File: config.mk
export PLATFORM = ihp-sg13g2
export DESIGN_NAME = stream_wrr_arbiter
export DESIGN_NICKNAME = d
export VERILOG_FILES = /design/src/rtl/stream_wrr_arbiter.sv
export SDC_FILE = /design/constraint.sdc
export NUM_CORES = 1
export LEC_CHECK = 0
export BUFFER_PORTS_ARGS = -buffer_cell sg13g2_buf_2
export CAP_MARGIN = 40
export CORE_UTILIZATION = 35
export CTS_BUF_LIST = sg13g2_buf_16
export DETAILED_ROUTE_END_ITERATION = 10
export PLACE_DENSITY = 0.81
export SYNTH_ARGS = -nofsm -noshare
export SYNTH_HDL_FRONTEND = slang
export SYNTH_SLANG_ARGS = --single-unit
File: constraint.sdc
create_clock -name clk_i -period 2.2 [get_ports clk_i]
set_input_delay 0.22 -clock clk_i [delete_from_list [all_inputs] [get_ports clk_i]]
set_output_delay 0.22 -clock clk_i [all_outputs]
set_load 0.005 [all_outputs]
File: src/rtl/stream_wrr_arbiter.sv
// Weighted round-robin merge of NumInp valid/ready streams onto one output stream.
// Latency: zero cycles, the selected input is routed combinationally to the output.
// Backpressure: a stalled beat is locked until accepted; ready goes only to the selected input.
module stream_wrr_arbiter #(
    parameter int unsigned NumInp      = 4,
    parameter int unsigned WeightWidth = 4,
    parameter type         DATA_T      = logic [31:0],
    localparam int unsigned IdxWidth   = $clog2(NumInp)
) (
    input  logic                                clk_i,
    input  logic                                rst_ni,
    input  logic                                flush_i,
    input  logic [NumInp-1:0][WeightWidth-1:0]  weight_i,
    input  DATA_T [NumInp-1:0]                  inp_data_i,
    input  logic [NumInp-1:0]                   inp_valid_i,
    output logic [NumInp-1:0]                   inp_ready_o,
    output DATA_T                               oup_data_o,
    output logic                                oup_valid_o,
    input  logic                                oup_ready_i,
    output logic [IdxWidth-1:0]                 idx_o
);

    if (NumInp < 2) begin : g_num_inp_check
        $error("stream_wrr_arbiter: NumInp must be at least 2");
    end

    logic [IdxWidth-1:0]    ptr_q;
    logic [IdxWidth-1:0]    lock_idx_q;
    logic [WeightWidth-1:0] cnt_q;
    logic                   lock_q;

    logic [IdxWidth-1:0]    sel;
    logic [IdxWidth-1:0]    sel_inc;
    logic [WeightWidth-1:0] w;
    logic [WeightWidth:0]   n;
    logic                   found;
    logic                   hs;
    logic                   stall;
    logic                   turn_done;

    // Index arithmetic modulo NumInp, valid for any NumInp (not only powers of two).
    function automatic logic [IdxWidth-1:0] wrap_add(input logic [IdxWidth-1:0] base,
                                                     input int unsigned off);
        int unsigned s;
        s = {{(32-IdxWidth){1'b0}}, base} + off;
        if (s >= NumInp) s = s - NumInp;
        return s[IdxWidth-1:0];
    endfunction

    always_comb begin
        sel   = ptr_q;
        found = 1'b0;
        if (lock_q) begin
            sel = lock_idx_q;
        end else begin
            for (int unsigned k = 0; k < NumInp; k++) begin
                if (!found && inp_valid_i[wrap_add(ptr_q, k)]) begin
                    sel   = wrap_add(ptr_q, k);
                    found = 1'b1;
                end
            end
        end
    end

    always_comb begin
        oup_valid_o = inp_valid_i[sel];
        oup_data_o  = inp_data_i[sel];
        idx_o       = sel;
        inp_ready_o = '0;
        inp_ready_o[sel] = oup_ready_i;
    end

    // Burst accounting: a beat from anyone other than the pointer owner starts a new turn.
    always_comb begin
        hs        = oup_valid_o & oup_ready_i;
        stall     = oup_valid_o & ~oup_ready_i;
        w         = (weight_i[sel] == '0) ? WeightWidth'(1) : weight_i[sel];
        n         = (sel == ptr_q) ? ({1'b0, cnt_q} + (WeightWidth+1)'(1)) : (WeightWidth+1)'(1);
        turn_done = (n >= {1'b0, w});
        sel_inc   = wrap_add(sel, 32'd1);
    end

    always_ff @(posedge clk_i or negedge rst_ni) begin
        if (!rst_ni) begin
            ptr_q      <= '0;
            cnt_q      <= '0;
            lock_q     <= 1'b0;
            lock_idx_q <= '0;
        end else begin
            if (flush_i) begin
                ptr_q <= '0;
                cnt_q <= '0;
            end else if (hs) begin
                if (turn_done) begin
                    ptr_q <= sel_inc;
                    cnt_q <= '0;
                end else begin
                    ptr_q <= sel;
                    cnt_q <= n[WeightWidth-1:0];
                end
            end
            if (hs) begin
                lock_q <= 1'b0;
            end else if (stall) begin
                lock_q     <= 1'b1;
                lock_idx_q <= sel;
            end
        end
    end

`ifndef SYNTHESIS
    // A locked beat must stay offered, with identical payload, until it is accepted.
    assert property (@(posedge clk_i) disable iff (!rst_ni)
        lock_q |-> inp_valid_i[lock_idx_q])
        else $error("stream_wrr_arbiter: locked input dropped valid before handshake");

    assert property (@(posedge clk_i) disable iff (!rst_ni)
        lock_q |-> (inp_data_i[lock_idx_q] == $past(oup_data_o)))
        else $error("stream_wrr_arbiter: locked data changed before handshake");
`endif

endmodule

==> results by group, run 1 <==
Setup path
  • Crit end category: output port
  • CP startpoint kind: flip-flop
  • CP required: roughly 2000 ps
  • CP cell instances: nand2b_1 > a21oi_1 > nand2_1 > o21ai_1 > buf_8 > buf_2 > buf_2 > mux4_1 > buf_2
  • Max incr delay on CP: slightly below 300 ps
  • Buf/Inv on CP: 4
  • CP max FO: 8
  • CP delay by family, top: buffers and inverters
  • Slowest CP cell: mux4_1
  • Most used cell, CP: buf_2
  • CP Data Arrival Time: between 1500 and 2000 ps
  • Crit path kind: flip-flop to output port

Logic synthesis
  • Number of synthesized register bits: 9
  • Post-synthesis simple-gate area fraction: 0.2315
  • Compound-Gate Fraction of Synth Area: 0.09259
  • Seq/Total Area, Yosys: 0.1340
  • Syn Nets: about 350
  • Xor and xnor area share after synthesis: 0
  • Synthesized instance count: a little under 200
  • Main combinational cell family by area after synthesis: multiplexers
  • Top cell type's share of synthesized area: 0.4399
  • Synthesis Warnings: 1
  • Top FF cell, synth: dfrbpq_1
  • Yosys cell types: 27
  • Mapped Area: ~3300 µm²
  • Synth area leaders: mux4_1 (44%), dfrbpq_1 (13%), nand2_1 (3.7%), o21ai_1 (3.3%), nor2_1 (3.1%)
  • Mux contribution to synthesized area: 0.4565
  • Avg Inst Size Synth: 16.88 µm²
  • Yosys top cell by area: mux4_1

Run
  • Max cap viols: 0

Clocking
  • CTS buffer count: 3
  • CTS H-tree lvls: 1
  • CTS Hold Buffers Added: 0
  • Maximum clock insertion buffer count: 2
  • CTS root buffer: buf_16
  • Reg clk slew, reported paths: 20 ps
  • Clock insertion delay at the later pin of the skew report: about 120 ps
  • Clock tree from TritonCTS: built
  • Clk sinks: 9

Die
  • Die Span Y: approximately 130 µm
  • Core Region: slightly above 9000 µm²
  • Ports: roughly 190
  • Site Rows: 25
  • Die area: between 15000 and 20000 µm²
  • Die width: 132.0 µm
  • Tap cell count: 0
  • Initial Utilization: 0.3610

Global route
  • GRT Total Usage: 0.09798
  • Largest net degree at the start of global routing: 9
  • First-pass GRT wire length: about 19000 µm
  • Congestion Overflow GR: 0
  • Vias in the first global route: 2473
  • Initial antenna violation count: 0

STA
  • Peak Freq: slightly below 0.5 GHz
  • Worst Clk Skew: ~0.65 ps
  • Final setup viols: 0
  • Worst hold margin: 262.4 ps
  • Worst-margin pin slew: 323.4 ps
  • Min Tclk post-route: 2034 ps
  • Setup TNS Final: 0 ps
  • Tcrit/Tclk final: 0.9247
  • Slew margin rel.: 0.8710
  • Final hold vios: 0
  • Max-fanout violation count: 0
  • Unrepaired setup endpoints after global routing: false
  • Final Max Tran Viols: 0

Drt
  • Via count: 2324
  • Drt drc: 0
  • DRT Pass-1 Iters: 4
  • Initial drt markers: 89
  • Post-route ant nets: 0
  • Avg Vias per Cell: about 5.9
  • Total Wirelength: 12800 µm
  • Routed len/inst: 32.24 µm

Layout
  • Final nets: 550
  • ANT cells: 0
  • Reg area: 440.9 µm²
  • Design area: ~5200 µm²
  • Synthesis-to-finish area growth: 56.78%
  • Commonest non-fill, non-tap cell in the layout: buf_2
  • Cell Count, Final, Fillers Out: 397
  • Area of the multi-input gates: between 2000 and 3000 µm²
  • Layout cell share with drive strength beyond 1: 0.5088
  • Filler Cells Inserted: approximately 520
  • Most frequent cells in the layout: buf_2 (195), mux4_1 (38), inv_1 (18)

Place
  • Input/output buffers: 190
  • Final GP Congestion: ~0.65
  • Placed cell count: 391
  • Area after DPL: about 5000 µm²
  • Final HPWL from detailed placement: ~11000 µm

Pwr
  • Pwr/cell area: 491.0 nW/µm²
  • P_leak: between 200 and 300 nW
  • Peak VDD IR: 3871 µV
  • Total power: roughly 2.5 mW

Min path
  • HP Class: primary input to async pin

Outcome
  • Status: completed
flip-flops by register name (all words and copies together) (netlist names):
signal / flops
ptr_q: 2
lock_idx_q: 2
lock_q: 1
cnt_q: 4
routing by layer:
metal | track usage | vias up | routed length [µm]
Metal5 | 0 | - | 0
Metal3 | 0.1482 | 56 | 5403
Metal1 | - | 1206 | -
Metal4 | 0.005693 | 0 | 351
Metal2 | 0.2518 | 1062 | 7043
path summary, 6_finish.rpt:
path / from / endpoint / slack, ps / cells past startpoint
worst max-delay path: ptr_q[1] / oup_data_o[31] / 170 / 9
worst min-delay path: rst_ni / lock_q / 260 / 1
worst max register to register: ptr_q[0] / cnt_q[3] / 190 / 10
worst min register to register: lock_idx_q[1] / lock_idx_q[1] / 290 / 2
max in group asynchronous: rst_ni / cnt_q[2] / 1660 / 2
min in group clk_i: flush_i / cnt_q[0] / 280 / 2
cell type report:
cell class                 instances  area share
clock buffer                       3     0.02637
clock inverter                     1    0.001055
inverter                          18     0.01934
multi-input combinational        154      0.4979
sequential                         9     0.08544
timing repair buffer             212      0.3699
per-stage QoR:
step	setup WS (ps)	utilization
2_1_floorplan	465.7	-
3_3_place_gp	156.6	0.5487
3_5_place_dp	58.37	0.5487
4_1_cts	50.76	0.5642
5_1_grt	21.15	0.5660
6_report	165.7	0.5660
logic make-up (layout without fill, tap and decap cells):
kind of cell,count (synthesis),in the layout
AND/OR/NAND/NOR,84,84
AO/OA/AOI/OAI,29,29
buffers and inverters,32,234
multiplexers,41,41
flip-flops,9,9
report_power, final:
group / internal (mW) / switching, mW
Sequential: 0.284 / 0.0325
Clock: 0.199 / 0.0563
Combinational: 1.15 / 0.815
synth_stat cells, drive strengths merged (5+ instances only):
master / n
and3: 5
nor2: 14
a21oi: 6
nand3: 11
nor3: 6
nand2b: 9
inv: 18
nor2b: 5
nand4: 7
o21ai: 12
a21o: 6
mux4: 38
dfrbpq: 9
buf: 14
nand2: 17
what timing repair did:
item	CTS	global route
endpoints found under the setup margin	0	22
setup buffers	0	2
resized for setup	0	1
No activity file was read; power rests on OpenSTA's default activity.
==> run 2, diff against run 1 <==
- BUFFER_PORTS_ARGS: -buffer_cell sg13g2_buf_2 -> unset
- DONT_BUFFER_PORTS: unset -> 1
- PLACE_DENSITY: 0.81 -> 0.57
- clock period: 2.2 -> 2 ns (I/O delays scaled with it)
==> run 2 against run 1 <==
  * Sequential power up 10%
  * Die area unchanged
  * Routed wire length down 20%
  * Setup slack worse by 74 ps
  * Count of clock-buffer cells in the layout unchanged
  * Critical endpoint is now cnt_q[3]
  * Largest cell class unchanged
  * Largest power group unchanged
==> results by group, run 2 (synthesis gave the netlist of run 1 again) <==
Place
  • Area after DPL: between 3000 and 4000 µm²
  • Input/output buffers: 0
  • Final GP Congestion: about 0.76
  • Dpl ws: about 19 ps
  • Final HPWL from detailed placement: about 9300 µm

Clocking
  • Clock tree from TritonCTS: built
  • CTS Hold Buffers Added: 0
  • Maximum clock insertion buffer count: 2
  • Clock insertion delay at the later pin of the skew report: around 120 ps
  • Reg clk slew, reported paths: ~20 ps
  • CTS buffer count: 3
  • Clk sinks: 9
  • CTS root buffer: buf_16
  • CTS H-tree lvls: 1

Die
  • Die area: between 15000 and 20000 µm²
  • Initial Utilization: 0.3610
  • Die width: around 130 µm
  • Die Span Y: roughly 130 µm
  • Ports: approximately 190
  • Site Rows: 25
  • Core Region: slightly above 9000 µm²
  • Tap cell count: 0

Setup path
  • Most used cell, CP: nand3_1
  • CP cell instances: nand2b_1 > a21oi_1 > nand2_1 > o21ai_1 > buf_8 > mux4_1 > a221oi_1 > a22oi_1 > nand3_1 > buf_4 > nand4_1 > nand3_1
  • CP delay by family, top: compound AO/OA/AOI/OAI gates
  • Crit path kind: flip-flop to flip-flop
  • CP startpoint kind: flip-flop
  • CP max FO: 8
  • Worst Setup SP: ptr_q[1]
  • Crit end category: flip-flop
  • CP Data Arrival Time: ~1900 ps
  • Buf/Inv on CP: 2
  • Slowest CP cell: mux4_1
  • Max incr delay on CP: approximately 270 ps
  • CP required: around 2000 ps
  • R2r startpoint: ptr_q[1]

STA
  • Tcrit/Tclk final: 0.9543
  • Worst Clk Skew: 0.3585 ps
  • Final hold vios: 0
  • Peak Freq: around 0.52 GHz
  • Final WS setup: around 91 ps
  • Worst hold margin: between 100 and 150 ps
  • Final Max Tran Viols: 0
  • Slew margin rel.: 0.9139
  • Max-fanout violation count: 0
  • Final setup viols: 0
  • Min Tclk post-route: ~1900 ps
  • Setup TNS Final: 0 ps
  • Worst-margin pin slew: 215.8 ps

Pwr
  • Peak VDD IR: about 4600 µV
  • Total power: ~2.4 mW
  • P_leak: about 370 nW
  • Pwr/cell area: about 690 nW/µm²

Layout
  • Top flop regs: cnt_q (4), lock_idx_q (2), ptr_q (2)
  • Final nets: 360
  • Number of flip-flops under the largest register name: 4
  • Filler Cells Inserted: ~580
  • Most frequent cells in the layout: mux4_1 (38), inv_1 (18), nand2_1 (17)
  • ANT cells: 0
  • Synthesis-to-finish area growth: 5.182%
  • Commonest non-fill, non-tap cell in the layout: mux4_1
  • Design area: between 3000 and 4000 µm²
  • Area of the multi-input gates: between 2000 and 3000 µm²
  • Top reg by flops: cnt_q
  • Layout cell share with drive strength beyond 1: 0.1014
  • Reg area: between 400 and 500 µm²

Drt
  • WL Metal3: ~5200 µm
  • WL Metal4: roughly 87 µm
  • Metal2 WL: about 5000 µm
  • Avg Vias per Cell: 7.870
  • Total Wirelength: between 10000 and 15000 µm
  • Post-route ant nets: 0
  • DRT Pass-1 Iters: 4
  • Routed len/inst: just under 50 µm
  • Drt drc: 0
  • Initial drt markers: 118
  • Via count: ~1.6k

Global route
  • Largest net degree at the start of global routing: 16
  • Initial antenna violation count: 0
  • First-pass GRT wire length: between 10000 and 15000 µm
  • GRT Total Usage: 0.07616
  • Congestion Overflow GR: 0
  • Vias in the first global route: around 1.8k

Min path
  • Hold path startpoint: flush_i
  • HP Class: primary input to flip-flop

Run
  • Max cap viols: 0

Outcome
  • Status: completed
run 2: changes by cell type in the layout (fill, tap and decap cells not counted), sizes merged:
cell and change:
buf -190
run 2: cell type report:
| type | instances | share of cell area |
|---|---|---|
| clock buffers | 3 | 0.03931 |
| clock inverters | 1 | 0.001572 |
| inverters | 18 | 0.02883 |
| multi-input cells | 154 | 0.7442 |
| flip-flops and latches | 9 | 0.1279 |
| repair buffers | 22 | 0.05818 |
run 2: what timing repair did:
item	CTS	global route
pin swaps	0	3
resized for setup	3	7
setup endpoints to repair	23	36
hold endpoints to repair	0	0
setup buffers	0	2
run 2: through the flow:
step	cells	util
global placement	201	0.3594
detailed placement	201	0.3594
finish	207	0.3797
global route	207	0.3797
floorplan	195	-
CTS	205	0.3755
run 2: final timing paths:
| kind | end | slack [ps] | cells past startpoint |
|---|---|---|---|
| setup / recovery | cnt_q[3] | 90 | 12 |
| hold / removal | cnt_q[0] | 130 | 1 |
| setup reg to reg | cnt_q[3] | 90 | 12 |
| hold reg to reg | lock_idx_q[0] | 290 | 2 |
| max in group asynchronous | cnt_q[3] | 1800 | 0 |
| min in group asynchronous | lock_q | 180 | 0 |
run 2: power breakdown:
part           internal, mW  total, mW  switching (mW)
Clock                 0.219      0.278          0.0587
Sequential            0.314      0.349          0.0354
Combinational         0.987       1.75           0.766
run 2: worst register-to-register path, stage delays in order, from the launching register on:
cell and delay (ps):
dfrbpq_2 210, nand2b_1 90, a21oi_1 120, nand2_1 80, o21ai_1 170, buf_8 140
mux4_1 270, a221oi_1 150, a22oi_1 170, nand3_1 90, buf_4 120, nand4_1 110
nand3_1 60
run 2: routing by layer:
metal | share of wire | global-route usage
Metal2 | 0.49 | 0.1729
Metal3 | 0.50 | 0.1356
Metal4 | 0.0085 | 0
Metal5 | 0 | 0
==> run 3, diff against run 2 <==
- CORE_UTILIZATION: 35 -> 58
- GPL_TIMING_DRIVEN: unset -> 0
- PLACE_DENSITY: 0.57 -> 0.82
==> run 3 against run 2 <==
  * Non-clock buffer count up 19
  * Via count up 15%
  * Sequential share of layout area down 1.5 points
  * Clock power about the same
  * Critical endpoint unchanged
==> results by group, run 3 (synthesis gave the netlist of run 1 again) <==
Die
  • Site Rows: 19
  • Die Span Y: ~110 µm
  • Tap cell count: 0
  • Die area: approximately 12000 µm²
  • Initial Utilization: 0.6120
  • Ports: roughly 190
  • Die width: about 110 µm
  • Core Region: around 5400 µm²

Layout
  • Synthesis-to-finish area growth: 18.91%
  • Final nets: between 300 and 400
  • Top reg by flops: cnt_q
  • Top flop regs: cnt_q (4), lock_idx_q (2), ptr_q (2)
  • Filler Cells Inserted: 229
  • ANT cells: 0
  • Number of flip-flops under the largest register name: 4
  • Most frequent cells in the layout: mux4_1 (38), inv_1 (18), buf_1 (17)
  • Cell Count, Final, Fillers Out: 226
  • Commonest non-fill, non-tap cell in the layout: mux4_1
  • Layout cell share with drive strength beyond 1: 0.1726

Place
  • Final HPWL from detailed placement: a little over 10000 µm
  • Input/output buffers: 0
  • Final GP Congestion: ~0.83
  • Placed cell count: 206

STA
  • Peak Freq: 0.5161 GHz
  • Final Max Tran Viols: 0
  • Worst Clk Skew: around 1.1 ps
  • Worst-margin pin slew: between 150 and 200 ps
  • Final setup viols: 0
  • Min Tclk post-route: around 1900 ps
  • Slew margin rel.: 0.9323
  • Unrepaired setup endpoints after global routing: true
  • Tcrit/Tclk final: 0.9688
  • Max-fanout violation count: 0
  • Worst hold margin: 178.0 ps
  • Setup TNS Final: 0 ps
  • Final hold vios: 0

Clocking
  • Reg clk slew, reported paths: 20 ps
  • Clock tree from TritonCTS: built
  • Clk sinks: 9
  • CTS buffer count: 3
  • Maximum clock insertion buffer count: 2
  • CTS Hold Buffers Added: 0
  • CTS root buffer: buf_16
  • Clock insertion delay at the later pin of the skew report: ~120 ps
  • CTS H-tree lvls: 1

Global route
  • GRT Total Usage: 0.1287
  • Largest net degree at the start of global routing: 11
  • Congestion Overflow GR: 0
  • First-pass GRT wire length: between 15000 and 20000 µm
  • Vias in the first global route: ~1.9k
  • Initial antenna violation count: 0

Drt
  • Routed len/inst: slightly above 50 µm
  • Avg Vias per Cell: 8.279
  • Total Wirelength: 11680 µm
  • Post-route ant nets: 0
  • Via count: between 1.5k and 2k
  • Drt drc: 0
  • Initial drt markers: 130
  • DRT Pass-1 Iters: 4

Setup path
  • CP Data Arrival Time: a little under 2000 ps
  • CP cell instances: buf_8 > nand2b_2 > nand2b_1 > a221oi_1 > a21o_1 > buf_8 > buf_16 > mux4_1 > a22oi_1 > and3_1 > nand3_1 > buf_4 > nand4_1 > nand3_1
  • CP max FO: 7
  • Worst Setup SP: ptr_q[0]
  • Max incr delay on CP: roughly 280 ps
  • Buf/Inv on CP: 4
  • CP required: 1990 ps
  • Slowest CP cell: mux4_1
  • CP delay by family, top: simple AND/OR/NAND/NOR gates
  • R2r startpoint: ptr_q[0]
  • CP startpoint kind: flip-flop
  • Crit end category: flip-flop
  • Crit path kind: flip-flop to flip-flop

Outcome
  • Status: completed

Pwr
  • P_leak: between 100 and 150 nW
  • Peak VDD IR: around 8000 µV
  • Pwr/cell area: 727.6 nW/µm²
  • Total power: roughly 2.8 mW

Min path
  • HP Class: primary input to async pin

Run
  • Max cap viols: 0
run 3: per-stage QoR:
stage,util,cell area [µm²],setup WS [ps]
3_5_place_dp,0.6269,3371,-472.7
4_1_cts,0.6970,3749,1.928
6_report,0.7277,3914,62.42
2_1_floorplan,-,3291,270.0
3_3_place_gp,0.6120,3291,78.18
5_1_grt,0.7277,3914,-54.42
run 3: worst paths after layout:
path                            endpoint  slack, ps  cells after the start
max                             cnt_q[3]         60                     14
min                        lock_idx_q[1]        180                      0
max reg2reg                     cnt_q[3]         60                     14
min reg2reg                lock_idx_q[0]        290                      2
max in group asynchronous       cnt_q[2]       1800                      0
min in group clk_i              cnt_q[0]        230                      2
run 3: area by class of cell:
class,instances,area (µm²),area share
flip-flops and latches,9,442.7,0.1131
multi-input cells,154,2611,0.6671
clock buffers,3,136.1,0.03477
clock inverters,1,5.443,0.001391
repair buffers,29,399.2,0.1020
inverters,18,110.7,0.02828
plain buffers,12,208.7,0.05331
run 3: power by group:
group | internal [mW] | switching (mW)
Clock | 0.219 | 0.0574
Sequential | 0.313 | 0.0323
Combinational | 1.32 | 0.905
Total | 1.85 | 0.995
run 3: layer usage:
metal,routed length (µm),vias to the layer above,GRT usage
Metal3,5431,90,0.2039
Metal1,-,870,-
Metal5,71,-,0.003292
Metal2,5609,907,0.3088
Metal4,570,4,0.01346
run 3: what timing repair did:
action,in CTS,in global routing
gates resized for setup,37,15
setup buffers,3,13
pin swaps,9,18
endpoints found under the setup margin,45,34
cloned,0,0
